==> src/rtl/tmds_channel_encoder_if.sv <==
// Pixel-side bus of one TMDS lane: symbol request in (ce/mode/d/c) and encoded
// symbol plus status out, with modports for the timing generator and the encoder.
interface tmds_channel_encoder_if;
  logic       ce;
  logic [1:0] mode;
  logic [7:0] d;
  logic [1:0] c;
  logic [9:0] tmds;
  logic       tmds_valid;
  logic [4:0] disparity;

  modport master (
    output ce, mode, d, c,
    input  tmds, tmds_valid, disparity
  );

  modport slave (
    input  ce, mode, d, c,
    output tmds, tmds_valid, disparity
  );
endinterface

==> src/rtl/tmds_channel_encoder.sv <==
// One TMDS channel encoder: 8b video / 2b control / guard band -> 10b symbol,
// three pipeline stages (decision, transition minimisation, DC balance).
module tmds_channel_encoder #(
  parameter int unsigned CHANNEL = 0
) (
  input logic                    clk,
  input logic                    rst_n,
  tmds_channel_encoder_if.slave  bus
);

  typedef enum logic [1:0] {
    MODE_CTRL     = 2'b00,
    MODE_VIDEO    = 2'b01,
    MODE_GUARD    = 2'b10,
    MODE_CTRL_ALT = 2'b11
  } mode_e;

  localparam logic [9:0] CTRL_00    = 10'b1101010100;
  localparam logic [9:0] CTRL_01    = 10'b0010101011;
  localparam logic [9:0] CTRL_10    = 10'b0101010100;
  localparam logic [9:0] CTRL_11    = 10'b1010101011;
  localparam logic [9:0] GUARD_CODE = (CHANNEL == 1) ? 10'b0100110011 : 10'b1011001100;

  function automatic logic [3:0] ones8(input logic [7:0] v);
    logic [3:0] n;
    n = 4'd0;
    for (int i = 0; i < 8; i++) begin
      n = n + {3'b000, v[i]};
    end
    return n;
  endfunction

  function automatic logic [8:0] minimise(input logic [7:0] v, input logic inv);
    logic [8:0] q;
    q    = 9'd0;
    q[0] = v[0];
    for (int i = 1; i < 8; i++) begin
      q[i] = inv ? ~(q[i-1] ^ v[i]) : (q[i-1] ^ v[i]);
    end
    q[8] = ~inv;
    return q;
  endfunction

  // Stage 1: captured inputs and XOR/XNOR decision
  logic [7:0] d1_q, d1_d;
  logic [1:0] c1_q, c1_d;
  mode_e      mode1_q, mode1_d;
  logic       invert1_q, invert1_d;

  // Stage 2: transition-minimised word
  logic [8:0] qm2_q, qm2_d;
  logic [1:0] c2_q, c2_d;
  mode_e      mode2_q, mode2_d;

  // Stage 3: output symbol, running disparity, pipeline fill count
  logic [9:0]        tmds_q, tmds_d;
  logic signed [4:0] cnt_q, cnt_d;
  logic [1:0]        fill_q, fill_d;

  logic [3:0]        n1_in;
  logic [3:0]        n1_qm, n0_qm;
  logic signed [4:0] bal;

  always_comb begin
    n1_in     = ones8(bus.d);
    invert1_d = (n1_in > 4'd4) || ((n1_in == 4'd4) && !bus.d[0]);
    d1_d      = bus.d;
    c1_d      = bus.c;
    mode1_d   = mode_e'(bus.mode);
  end

  always_comb begin
    qm2_d   = minimise(d1_q, invert1_q);
    c2_d    = c1_q;
    mode2_d = mode1_q;
  end

  // NOTE: every always_comb output gets a default first, so no path can leave one unassigned and infer a latch.
  always_comb begin
    tmds_d = tmds_q;
    cnt_d  = cnt_q;
    n1_qm  = ones8(qm2_q[7:0]);
    n0_qm  = 4'd8 - n1_qm;
    bal    = $signed({1'b0, n1_qm}) - $signed({1'b0, n0_qm});

    unique case (mode2_q)
      MODE_VIDEO: begin
        if ((cnt_q == 5'sd0) || (n1_qm == n0_qm)) begin
          tmds_d = {~qm2_q[8], qm2_q[8], qm2_q[8] ? qm2_q[7:0] : ~qm2_q[7:0]};
          cnt_d  = qm2_q[8] ? (cnt_q + bal) : (cnt_q - bal);
        end else if ((!cnt_q[4] && (n1_qm > n0_qm)) || (cnt_q[4] && (n0_qm > n1_qm))) begin
          // Disparity already leans the same way as this word: send it inverted.
          tmds_d = {1'b1, qm2_q[8], ~qm2_q[7:0]};
          cnt_d  = cnt_q + (qm2_q[8] ? 5'sd2 : 5'sd0) - bal;
        end else begin
          tmds_d = {1'b0, qm2_q[8], qm2_q[7:0]};
          cnt_d  = cnt_q + bal - (qm2_q[8] ? 5'sd0 : 5'sd2);
        end
      end
      MODE_GUARD: begin
        tmds_d = GUARD_CODE;
        cnt_d  = 5'sd0;
      end
      default: begin
        unique case (c2_q)
          2'b00: tmds_d = CTRL_00;
          2'b01: tmds_d = CTRL_01;
          2'b10: tmds_d = CTRL_10;
          2'b11: tmds_d = CTRL_11;
        endcase
        cnt_d = 5'sd0;
      end
    endcase

    fill_d = (fill_q == 2'd3) ? fill_q : (fill_q + 2'd1);
  end

  // NOTE: sequential state uses non-blocking assignments so every stage samples the previous stage's old value.
  always_ff @(posedge clk or negedge rst_n) begin
    if (!rst_n) begin
      d1_q      <= 8'd0;
      c1_q      <= 2'd0;
      mode1_q   <= MODE_CTRL;
      invert1_q <= 1'b0;
      qm2_q     <= 9'd0;
      c2_q      <= 2'd0;
      mode2_q   <= MODE_CTRL;
      tmds_q    <= CTRL_00;
      cnt_q     <= 5'sd0;
      fill_q    <= 2'd0;
    end else if (bus.ce) begin
      d1_q      <= d1_d;
      c1_q      <= c1_d;
      mode1_q   <= mode1_d;
      invert1_q <= invert1_d;
      qm2_q     <= qm2_d;
      c2_q      <= c2_d;
      mode2_q   <= mode2_d;
      tmds_q    <= tmds_d;
      cnt_q     <= cnt_d;
      fill_q    <= fill_d;
    end
  end

  assign bus.tmds       = tmds_q;
  assign bus.tmds_valid = (fill_q == 2'd3);
  assign bus.disparity  = cnt_q;

endmodule

==> src/flat_wrapper.sv <==
// flat-port wrapper written by rule: the top's interface ports become plain ports
module tmds_channel_encoder_flat 
#(
  parameter int unsigned CHANNEL = 0
)
  (clk, rst_n, bus_ce, bus_mode, bus_d, bus_c, bus_tmds, bus_tmds_valid, bus_disparity);
  tmds_channel_encoder_if bus_i ();
  input logic clk;
  input logic rst_n;
  input wire logic [$bits(bus_i.ce)-1:0] bus_ce;
  input wire logic [$bits(bus_i.mode)-1:0] bus_mode;
  input wire logic [$bits(bus_i.d)-1:0] bus_d;
  input wire logic [$bits(bus_i.c)-1:0] bus_c;
  output wire logic [$bits(bus_i.tmds)-1:0] bus_tmds;
  output wire logic [$bits(bus_i.tmds_valid)-1:0] bus_tmds_valid;
  output wire logic [$bits(bus_i.disparity)-1:0] bus_disparity;
  assign bus_i.ce = bus_ce;
  assign bus_i.mode = bus_mode;
  assign bus_i.d = bus_d;
  assign bus_i.c = bus_c;
  assign bus_tmds = bus_i.tmds;
  assign bus_tmds_valid = bus_i.tmds_valid;
  assign bus_disparity = bus_i.disparity;
  tmds_channel_encoder #(.CHANNEL(CHANNEL)) u_core (.clk(clk), .rst_n(rst_n), .bus(bus_i));
endmodule
==> config.mk <==
export PLATFORM = asap7
export DESIGN_NAME = tmds_channel_encoder_flat
export DESIGN_NICKNAME = d
export VERILOG_FILES = /design/src/rtl/tmds_channel_encoder_if.sv /design/src/rtl/tmds_channel_encoder.sv /design/src/flat_wrapper.sv
export SDC_FILE = /design/constraint.sdc
export NUM_CORES = 1
export LEC_CHECK = 0
export ABC_AREA = 1
export BUFFER_PORTS_ARGS = -buffer_cell BUFx2_ASAP7_75t_R
export CELL_PAD_IN_SITES_DETAIL_PLACEMENT = 0
export CELL_PAD_IN_SITES_GLOBAL_PLACEMENT = 1
export CORE_MARGIN = 2
export CORE_UTILIZATION = 52
export CORNER = WC
export CTS_CLUSTER_DIAMETER = 5
export CTS_CLUSTER_SIZE = 28
export DETAILED_ROUTE_END_ITERATION = 6
export PLACE_DENSITY_LB_ADDON = 0.25
export SLEW_MARGIN = 20
export SYNTH_ARGS = -nofsm -noshare
export SYNTH_HDL_FRONTEND = slang
export SYNTH_SLANG_ARGS = --single-unit
==> constraint.sdc <==
# times in ps, capacitances in fF
create_clock -name clk -period 2760 [get_ports clk]
set_clock_uncertainty 15 [all_clocks]
set_input_delay 552 -clock clk [delete_from_list [all_inputs] [get_ports clk]]
set_output_delay 552 -clock clk [all_outputs]
set_load 2 [all_outputs]
==> results of run 1 <==
-- routing by layer --
metal | routed length, um | vias up
M1 | - | 1197
M2 | 306 | 1703
M3 | 416 | 119
M4 | 59 | 19
M5 | 14 | 0
M6 | 0 | 0
M7 | 0 | -
-- synth_stat cells (all sizes together) --
library cell and number:
AND2 6, AND3 5, AND4 1, AND5 1
AO21 39, AO32 1, AOI21 28, BUF 12
DFFASRHQN 43, FA 12, INV 58, NAND2 29
NAND3 2, NOR2 57, NOR3 3, OA21 7
OA22 1, OAI21 24, OAI22 3, OR3 1
TIEHI 1, XNOR2 8, XOR2 14
-- worst min-delay path by stage --
| stage | startpoint | end |
|---|---|---|
| floorplan | u_core.c2_q[0] | u_core.c2_q[0] |
| global placement | u_core.c2_q[0] | u_core.c2_q[0] |
| detailed placement | u_core.c2_q[0] | u_core.c2_q[0] |
| CTS | u_core.c2_q[0] | u_core.c2_q[0] |
| global route | u_core.c2_q[0] | u_core.c2_q[0] |
| finish | u_core.c2_q[0] | u_core.c2_q[0] |
-- cells by family after synthesis --
group           Yosys count  share of synthesized area (%)
flops                    43                           34.6
xor+xnor                 22                           7.49
other cells               1                         0.0929
fa+ha+maj                12                           5.20
buf+inv                  70                           8.02
compound gates          103                           23.1
simple gates            105                           21.5
-- sequential cells by signal, indices dropped and copies added, names as in the netlist --
signal                cells
u_core.bus.disparity      5
u_core.bus.tmds          10
u_core.c1_q               2
u_core.c2_q               2
u_core.d1_q               8
u_core.fill_q             2
u_core.invert1_q          1
u_core.mode1_q            2
u_core.mode2_q            2
u_core.qm2_q              9
-- per-stage QoR --
stage               instance area [um^2]  utilization, %  hold slack (ps)  worst slack, ps
finish                              52.9            61.0             72.9             1519
detailed placement                  52.2            60.2             75.8             1530
global route                        52.9            61.0             76.3             1458
CTS                                 52.9            61.0             73.5             1521
global placement                    52.1            60.0             74.2             1546
floorplan                           48.9               -             70.4             1697
-- area by class of cell --
type,instances,area (um^2),share of cell area (%)
clock inverters,2,0.190,0.358
multi-input cells,242,27.0,51.0
flip-flops and latches,43,16.3,30.8
tie cells,43,1.88,3.55
repair buffers,34,2.48,4.68
clock buffers,6,0.539,1.02
well taps,68,1.98,3.75
inverters,58,2.58,4.87
-- worst max-delay path: cells and delay by family (launching register included) --
family,cells,cell delay [ps]
compound gates,3,68
xor+xnor,2,113
fa+ha+maj,5,590
buf+inv,2,93
flops,1,164
simple gates,3,164
==> impl_metrics.json, run 1 <==
{
  "max_slew.worst_pin.slew_ps": 212,
  "place_inst": 488,
  "synth.ff_latch_count": 43,
  "synthDistinctLibCells": 28,
  "layout-area-overhead-vs-synth_pct": 12.4,
  "groute.layer.m3.usage_pct": 11.8,
  "rsz0062_at_grt": "no",
  "mostFrequentLayoutCell": "INVx1",
  "cts_resized": 0,
  "n_antenna_cell": 0,
  "timing.final.setup_violations": 0,
  "dpl.hpwl_um": 648,
  "finalCritPeriodShare_pct": 44.9,
  "routed_wirelength_um": 797,
  "floorplan.die_area_um2": 183,
  "maxCapViolations": 0,
  "clock_tree.buffer_depth": 2,
  "post-cts-setup-buffers": 0,
  "worst_r2r_path_depth": 15,
  "postSynthAreaPerCell_um2": 0.132,
  "status": "complete, no violations",
  "wire_per_inst_um": 1.61,
  "io_pins": 31,
  "clk_root_buffer_cell": "BUFx2",
  "drtAntennaViolNets": 0,
  "largest_net_degree_at_the_start_of_global_routing": 32,
  "core_region_area_um2": 86.8,
  "rr_startpoint": "u_core.qm2_q[0]",
  "clkSlewWorstSetupHoldPaths_ps": 66,
  "cts_hold_repair.buffers": 0,
  "finalWorstPathRequiredPeriod_ps": 1241,
  "post_layout_nonfiller_instances": 496,
  "holdCritPathClass": "reg -> reg",
  "grt_pass1_wl_um": 1360,
  "synth_top_area_cell": "DFFASRHQNx1",
  "timing_hold_violations_final": 0,
  "crit_slowest_cell": "DFFASRHQNx1",
  "share_of_final_layout_standard_cells_stronger_than_drive_strength_1_pct": 21.0,
  "timing.critical_path.arrival_ps": 1278,
  "cts_max_level": 2,
  "use_m2_pct": 12.6,
  "post_synth_main_area_contributors": "DFFASRHQNx1, NOR2x1, AO21x1",
  "die_h_um": 13.5,
  "detail_route.first_pass.iterations": 6,
  "global_route.overflow_total": 0,
  "gp_congestion": 0.560,
  "post_synthesis_cells": 356,
  "first_global_vias": 2884,
  "worst_setup_path_end_kind": "register",
  "worst_path_most_repeated_cell": "FAx1",
  "floorplan.die.width_um": 13.5,
  "dr_drc_count": 0,
  "crit_path_start": "u_core.qm2_q[0]",
  "worst_setup_path_start_kind": "register",
  "final_cell_mix": "INVx1, NOR2x1, DFFASRHQNx1, TIEHIx1",
  "timing.hold.worst_path_depth": 1,
  "crit-reg2reg-capture": "u_core.bus.disparity[4]",
  "timing.setup.tns_ps": 0,
  "critical_path_required_ps": 2797,
  "clock_tree_from_tritoncts": "built",
  "cts_num_sinks": 43,
  "placement_rows": 34,
  "netlist_area_um2": 47.1,
  "synth_largest_type_area_fraction_pct": 34.6,
  "cts-buffers-inserted": 5,
  "critical_path_class": "reg -> reg",
  "r2r_slack_ps": 1519,
  "maxSlewHeadroom_pct": 33.8,
  "fillCellCount": 498,
  "slowest_delay_ps": 164,
  "port_buffers": 30,
  "clkLatencyLatePin_ps": 84,
  "maximum_fanout_along_the_worst_path": 8,
  "final-max-slew-violation-count": 0,
  "setup.worst_path.end": "u_core.bus.disparity[4]",
  "ys_warn_count": 1,
  "overall_via_count_from_detail_route": 3038,
  "drc_violation_total_after_the_first_tritonroute_iteration": 100,
  "achievable-frequency_ghz": 0.806,
  "gr-max-usage-layer": "M2",
  "vias_per_cell": 6.13,
  "globalRouteTotalUtil_pct": 5.63,
  "synth_sequential_area_ratio_pct": 34.6,
  "use_m4_pct": 1.75,
  "nets": 454,
  "initial_core_util_pct": 54.3,
  "critical_path.cell_chain": "XOR2x2 > FAx1 > FAx1 > FAx1 > INVx1 > NOR3x1 > NOR2x1 > FAx1 > INVx1 > FAx1 > NAND2x1 > XOR2x2 > AOI21x1 > OA21x2 > OAI22x1"
}
Power of run 1 is not shown: default switching activity piles up to over one toggle a cycle in this logic, so the estimate is an artifact.
==> run 2, diff against run 1 <==
CORE_UTILIZATION = 44   (was 52)
clock period = 1042 ps   (was 2760 ps; I/O delays follow)
==> run 2 against run 1 <==
  * Die area increased by 13%
  * First-iteration DRC count decreased by 39%
  * Maximum frequency increased by 29%
  * Via count increased by 0.56%
  * Critical path depth decreased by 1
  * Highest routed layer unchanged
  * Hold slack got worse by 0.42 ps
  * Final cell count increased by 3.6%
  * Sequential cell count unchanged
==> impl_metrics.json, run 2 (synthesized netlist as in run 1, its figures left out) <==
{
  "wl_m2_um": 329,
  "use_m2_pct": 11.0,
  "gr-max-usage-layer": "M2",
  "path_buf_inv": 3,
  "holdCritPathClass": "reg -> reg",
  "mostFrequentLayoutCell": "INVx1",
  "clock_tree.buffer_depth": 2,
  "n_antenna_cell": 0,
  "global_route.overflow_total": 0,
  "timing_hold_violations_final": 0,
  "floorplan.die.width_um": 14.3,
  "placement_rows": 37,
  "cell_type_group_with_the_largest_total_delay_on_the_critical_path": "adder cells",
  "core_region_area_um2": 102,
  "timing.critical_path.arrival_ps": 1010,
  "clk_root_buffer_cell": "BUFx2",
  "cts-buffers-inserted": 5,
  "multi_input_comb_area_um2": 27.0,
  "largest_register_ff_count": 10,
  "cts_num_sinks": 43,
  "globalRouteTotalUtil_pct": 4.96,
  "drc_violation_total_after_the_first_tritonroute_iteration": 61,
  "detail_route.first_pass.iterations": 2,
  "clock_tree_from_tritoncts": "built",
  "worst_setup_path_end_kind": "register",
  "max_slew.worst_pin.slew_ps": 194,
  "clkLatencyLatePin_ps": 87,
  "drtAntennaViolNets": 0,
  "port_buffers": 30,
  "overall_via_count_from_detail_route": 3055,
  "fillCellCount": 575,
  "final-max-slew-violation-count": 0,
  "r2r_slack_ps": 80,
  "floorplan.die_area_um2": 206,
  "largest_net_degree_at_the_start_of_global_routing": 29,
  "routed_wirelength_um": 822,
  "vias_per_cell": 5.94,
  "use_m4_pct": 1.45,
  "route.m3.wl_um": 420,
  "cts_resized": 0,
  "clkSlewWorstSetupHoldPaths_ps": 65,
  "critical_path_class": "reg -> reg",
  "wire_per_inst_um": 1.60,
  "groute.layer.m3.usage_pct": 10.4,
  "rsz0062_at_grt": "no",
  "route.m4.wl_um": 56,
  "timing.setup.tns_ps": 0,
  "dr_drc_count": 0,
  "final_cell_mix": "INVx1, NOR2x1, BUFx2",
  "worst_path_most_repeated_cell": "FAx1",
  "status": "complete, no violations",
  "maxSlewHeadroom_pct": 39.5,
  "achievable-frequency_ghz": 1.04,
  "io_pins": 31,
  "maximum_fanout_along_the_worst_path": 5,
  "finalWorstPathRequiredPeriod_ps": 962,
  "dpl.hpwl_um": 661,
  "cts_max_level": 2,
  "worst_setup_path_start_kind": "register",
  "critical_path_required_ps": 1090,
  "critical_path.cell_chain": "XOR2x2 > FAx1 > FAx1 > FAx1 > BUFx2 > AOI21x1 > NOR2x1 > FAx1 > INVx1 > FAx1 > BUFx2 > XNOR2x2 > AO21x1 > AO21x1",
  "slowest_delay_ps": 110,
  "nets": 466,
  "finalCritPeriodShare_pct": 92.3,
  "share_of_final_layout_standard_cells_stronger_than_drive_strength_1_pct": 23.2,
  "layout-area-overhead-vs-synth_pct": 14.7,
  "first_global_vias": 2915,
  "gp_congestion": 0.551,
  "crit_slowest_cell": "DFFASRHQNx1",
  "cts_hold_repair.buffers": 0,
  "timing.final.setup_violations": 0,
  "die_h_um": 14.3,
  "initial_core_util_pct": 46.0,
  "grt_pass1_wl_um": 1380,
  "ff_latch_area_um2": 16.3,
  "maxCapViolations": 0
}
==> run 2: cell types whose count changed in the layout (fill, tap and decap cells not counted) <==
cell | previous run | this run
BUFx8 | 1 | 0
BUFx10 | 0 | 1
BUFx3 | 0 | 2
INVx5 | 1 | 0
INVx4 | 1 | 2
BUFx2 | 39 | 49
==> run 2: area by class of cell <==
type | count | area share [%]
timing repair buffer | 46 | 6.26
tap | 74 | 3.99
multi-input combinational | 242 | 49.9
sequential | 43 | 30.2
clock buffer | 6 | 1.05
tie | 43 | 3.48
clock inverter | 2 | 0.324
inverter | 58 | 4.78
==> run 2: metrics by stage <==
stage	cell area (um^2)	hold WS [ps]	worst slack [ps]	std cells	util [%]
finish	54.0	72.4	80.2	514	52.7
global placement	52.8	75.0	-18.8	500	51.5
detailed placement	52.8	75.9	-28.7	500	51.5
CTS	53.7	73.7	4.18	509	52.3
global route	54.0	75.0	41.3	514	52.7
floorplan	48.9	70.4	-20.8	398	-
==> run 2: layer usage <==
layer	up-vias	part of all wire [%]
M3	135	51
M1	1220	-
M6	0	0
M2	1682	40
M4	18	6.8
M7	-	0
M5	0	1.7
==> run 2: repair_timing <==
item | CTS | global route
gates cloned | 0 | 0
pin swaps | 2 | 2
setup buffers | 1 | 5
setup endpoints to repair | 2 | 2
==> run 2: path summary, 6_finish.rpt <==
| kind | from | to | cells past startpoint |
|---|---|---|---|
| worst max-delay path | u_core.qm2_q[1] | u_core.bus.disparity[3] | 14 |
| worst min-delay path | u_core.c2_q[0] | u_core.c2_q[0] | 1 |
| worst max register to register | u_core.qm2_q[1] | u_core.bus.disparity[3] | 14 |
| worst min register to register | u_core.c2_q[0] | u_core.c2_q[0] | 1 |
| max in group asynchronous | rst_n | u_core.bus.tmds[2] | 2 |
| min in group asynchronous | rst_n | u_core.bus.disparity[4] | 1 |
==> run 2: worst reg2reg max path: stages, from the launching register on <==
cell         delay, ps
DFFASRHQNx1        110
XOR2x2              63
FAx1                85
FAx1               101
FAx1                49
BUFx2               50
AOI21x1             57
NOR2x1              74
FAx1                60
INVx1               32
FAx1                89
BUFx2               53
XNOR2x2             45
AO21x1              28
AO21x1              29
Power of run 2 is left out for the same reason.
==> run 3, diff against run 2 <==
ABC_AREA = not set   (was 1)
BUFFER_PORTS_ARGS = not set   (was -buffer_cell BUFx2_ASAP7_75t_R)
CORE_UTILIZATION = 46   (was 44)
DONT_BUFFER_PORTS = 1   (was not set)
==> run 3 against run 2 <==
  * Synthesized cell count is 3.9% lower
  * First-iteration DRC count is 51% higher
  * Maximum frequency decreased by 3.1%
  * Synthesized area rose by 0.25%
  * Sequential share of layout area is 1.6 points higher
  * Non-clock buffer count decreased by 30
  * Setup slack got worse by 31 ps
  * Design area shrank 5.1%
  * Utilization down 0.18 points
  * Die area fell by 3.0%
  * Via count fell by 1.4%
  * Highest routed layer unchanged
==> impl_metrics.json, run 3 <==
{
  "dpl.hpwl_um": 653,
  "io_pins": 31,
  "max_slew.worst_pin.slew_ps": 141,
  "timing_hold_violations_final": 0,
  "timing.final.ws_setup_ps": 49.5,
  "critical_path.cell_chain": "XOR2x2 > FAx1 > FAx1 > FAx1 > XOR2x2 > XNOR2x1 > FAx1 > INVx1 > FAx1 > AND2x2 > XNOR2x2 > OA21x2 > OA211x2 > AOI21x1",
  "maximum_fanout_along_the_worst_path": 3,
  "clock_tree_from_tritoncts": "built",
  "synthDistinctLibCells": 35,
  "postSynthAreaPerCell_um2": 0.138,
  "port_buffers": 0,
  "placement_rows": 36,
  "layout-area-overhead-vs-synth_pct": 8.61,
  "path_buf_inv": 1,
  "drc_violation_total_after_the_first_tritonroute_iteration": 92,
  "status": "complete, no violations",
  "holdCritPathClass": "in -> async",
  "crit_slowest_cell": "FAx1",
  "rsz0062_at_grt": "no",
  "achievable-frequency_ghz": 1.01,
  "n_antenna_cell": 0,
  "largest_register_ff_count": 10,
  "die_h_um": 14.1,
  "maxCapViolations": 0,
  "ys_warn_count": 1,
  "worst_path_most_repeated_cell": "FAx1",
  "share_of_final_layout_standard_cells_stronger_than_drive_strength_1_pct": 31.2,
  "floorplan.die.width_um": 14.1,
  "ff_latch_area_um2": 16.3,
  "post-cts-setup-buffers": 3,
  "detail_route.first_pass.iterations": 3,
  "netlist_area_um2": 47.2,
  "initial_core_util_pct": 48.4,
  "cts-buffers-inserted": 5,
  "synth_sequential_area_ratio_pct": 34.5,
  "groute.layer.m3.usage_pct": 10.5,
  "dr_drc_count": 0,
  "gp_congestion": 0.575,
  "synth-async-reset-ratio_pct": 100,
  "clk_root_buffer_cell": "BUFx2",
  "fillCellCount": 524,
  "gr-max-usage-layer": "M2",
  "clock_tree.buffer_depth": 2,
  "clkSlewWorstSetupHoldPaths_ps": 70,
  "multi_input_comb_area_um2": 27.3,
  "use_m2_pct": 12.4,
  "post_synthesis_cells": 342,
  "cts_num_sinks": 43,
  "r2r_slack_ps": 50,
  "synth_top_area_cell": "DFFASRHQNx1",
  "cts_hold_repair.buffers": 0,
  "global_route.overflow_total": 0,
  "slowest_delay_ps": 120,
  "timing.critical_path.arrival_ps": 1037,
  "synth.ff_latch_count": 43,
  "cts_max_level": 2,
  "finalCritPeriodShare_pct": 95.2,
  "synth_most_common_cell": "DFFASRHQNx1",
  "overall_via_count_from_detail_route": 3013,
  "floorplan.die_area_um2": 200,
  "cts_resized": 0,
  "nets": 414,
  "core_region_area_um2": 97.6,
  "largest_net_degree_at_the_start_of_global_routing": 57,
  "worst_setup_path_start_kind": "register",
  "use_m4_pct": 2.00,
  "drtAntennaViolNets": 0,
  "routed_wirelength_um": 850,
  "synth_largest_type_area_fraction_pct": 34.5,
  "cell_type_group_with_the_largest_total_delay_on_the_critical_path": "adder cells",
  "timing.final.setup_violations": 0,
  "grt_pass1_wl_um": 1390,
  "vias_per_cell": 6.55,
  "first_global_vias": 2811,
  "maxSlewHeadroom_pct": 56.1,
  "critical_path_class": "reg -> reg",
  "clkLatencyLatePin_ps": 86,
  "wire_per_inst_um": 1.85,
  "globalRouteTotalUtil_pct": 5.35,
  "post_synth_main_area_contributors": "DFFASRHQNx1, XNOR2x2, OA21x2",
  "worst_setup_path_end_kind": "register",
  "synth_top_cells_by_count": "DFFASRHQNx1, INVx1, AO21x1",
  "final_cell_mix": "DFFASRHQNx1, TIEHIx1, INVx1",
  "critical_path_required_ps": 1086,
  "final-max-slew-violation-count": 0,
  "finalWorstPathRequiredPeriod_ps": 992,
  "dominantRegCellSynth": "DFFASRHQNx1",
  "post-place-ws_ps": -68.9
}
## run 3: worst paths after layout
kind / start / to / depth (start not counted)
worst min-delay path: rst_n / u_core.bus.tmds[8] / 0
worst min register to register: u_core.bus.tmds[9] / u_core.bus.tmds[9] / 1
max in group asynchronous: rst_n / u_core.bus.tmds[4] / 0
worst max-delay path: u_core.qm2_q[0] / u_core.bus.disparity[4] / 14
min in group clk: u_core.bus.tmds[9] / u_core.bus.tmds[9] / 1
worst max register to register: u_core.qm2_q[0] / u_core.bus.disparity[4] / 14
## run 3: per-stage QoR
| step | area (um^2) | utilization (%) | std cells | hold slack, ps | TNS, ps |
|---|---|---|---|---|---|
| 6_report | 51.3 | 52.5 | 460 | 59.7 | 0 |
| 4_1_cts | 51.3 | 52.5 | 460 | 55.1 | 0 |
| 2_1_floorplan | 49.1 | - | 384 | 65.3 | 0 |
| 3_3_place_gp | 50.3 | 51.5 | 449 | 68.8 | -37.2 |
| 3_5_place_dp | 50.3 | 51.5 | 449 | 69.0 | -164 |
| 5_1_grt | 51.3 | 52.5 | 460 | 49.7 | 0 |
## run 3: cells by family (layout without fill, tap and decap cells)
family | count (synthesis) | in the layout | synth area share [%]
other cells | 1 | 43 | 0.0926
xor+xnor | 32 | 32 | 11.0
fa+ha+maj | 14 | 14 | 5.74
flops | 43 | 43 | 34.5
buf+inv | 60 | 64 | 7.50
simple gates | 95 | 95 | 18.4
compound gates | 97 | 97 | 22.7
## run 3: routing by layer
| metal | wire [um] | vias up |
|---|---|---|
| M7 | 0 | - |
| M6 | 0 | 0 |
| M5 | 18 | 0 |
| M4 | 89 | 21 |
| M3 | 409 | 152 |
| M2 | 332 | 1686 |
| M1 | - | 1154 |
## run 3: final cells by class
cell class	instances	area share, %
Clock buffer	6	1.11
Multi-Input combinational cell	238	53.3
Tap cell	72	4.09
Sequential cell	43	31.8
Tie cell	43	3.67
Clock inverter	2	0.341
Inverter	40	3.41
Timing Repair Buffer	16	2.30
Power of run 3 is left out for the same reason.
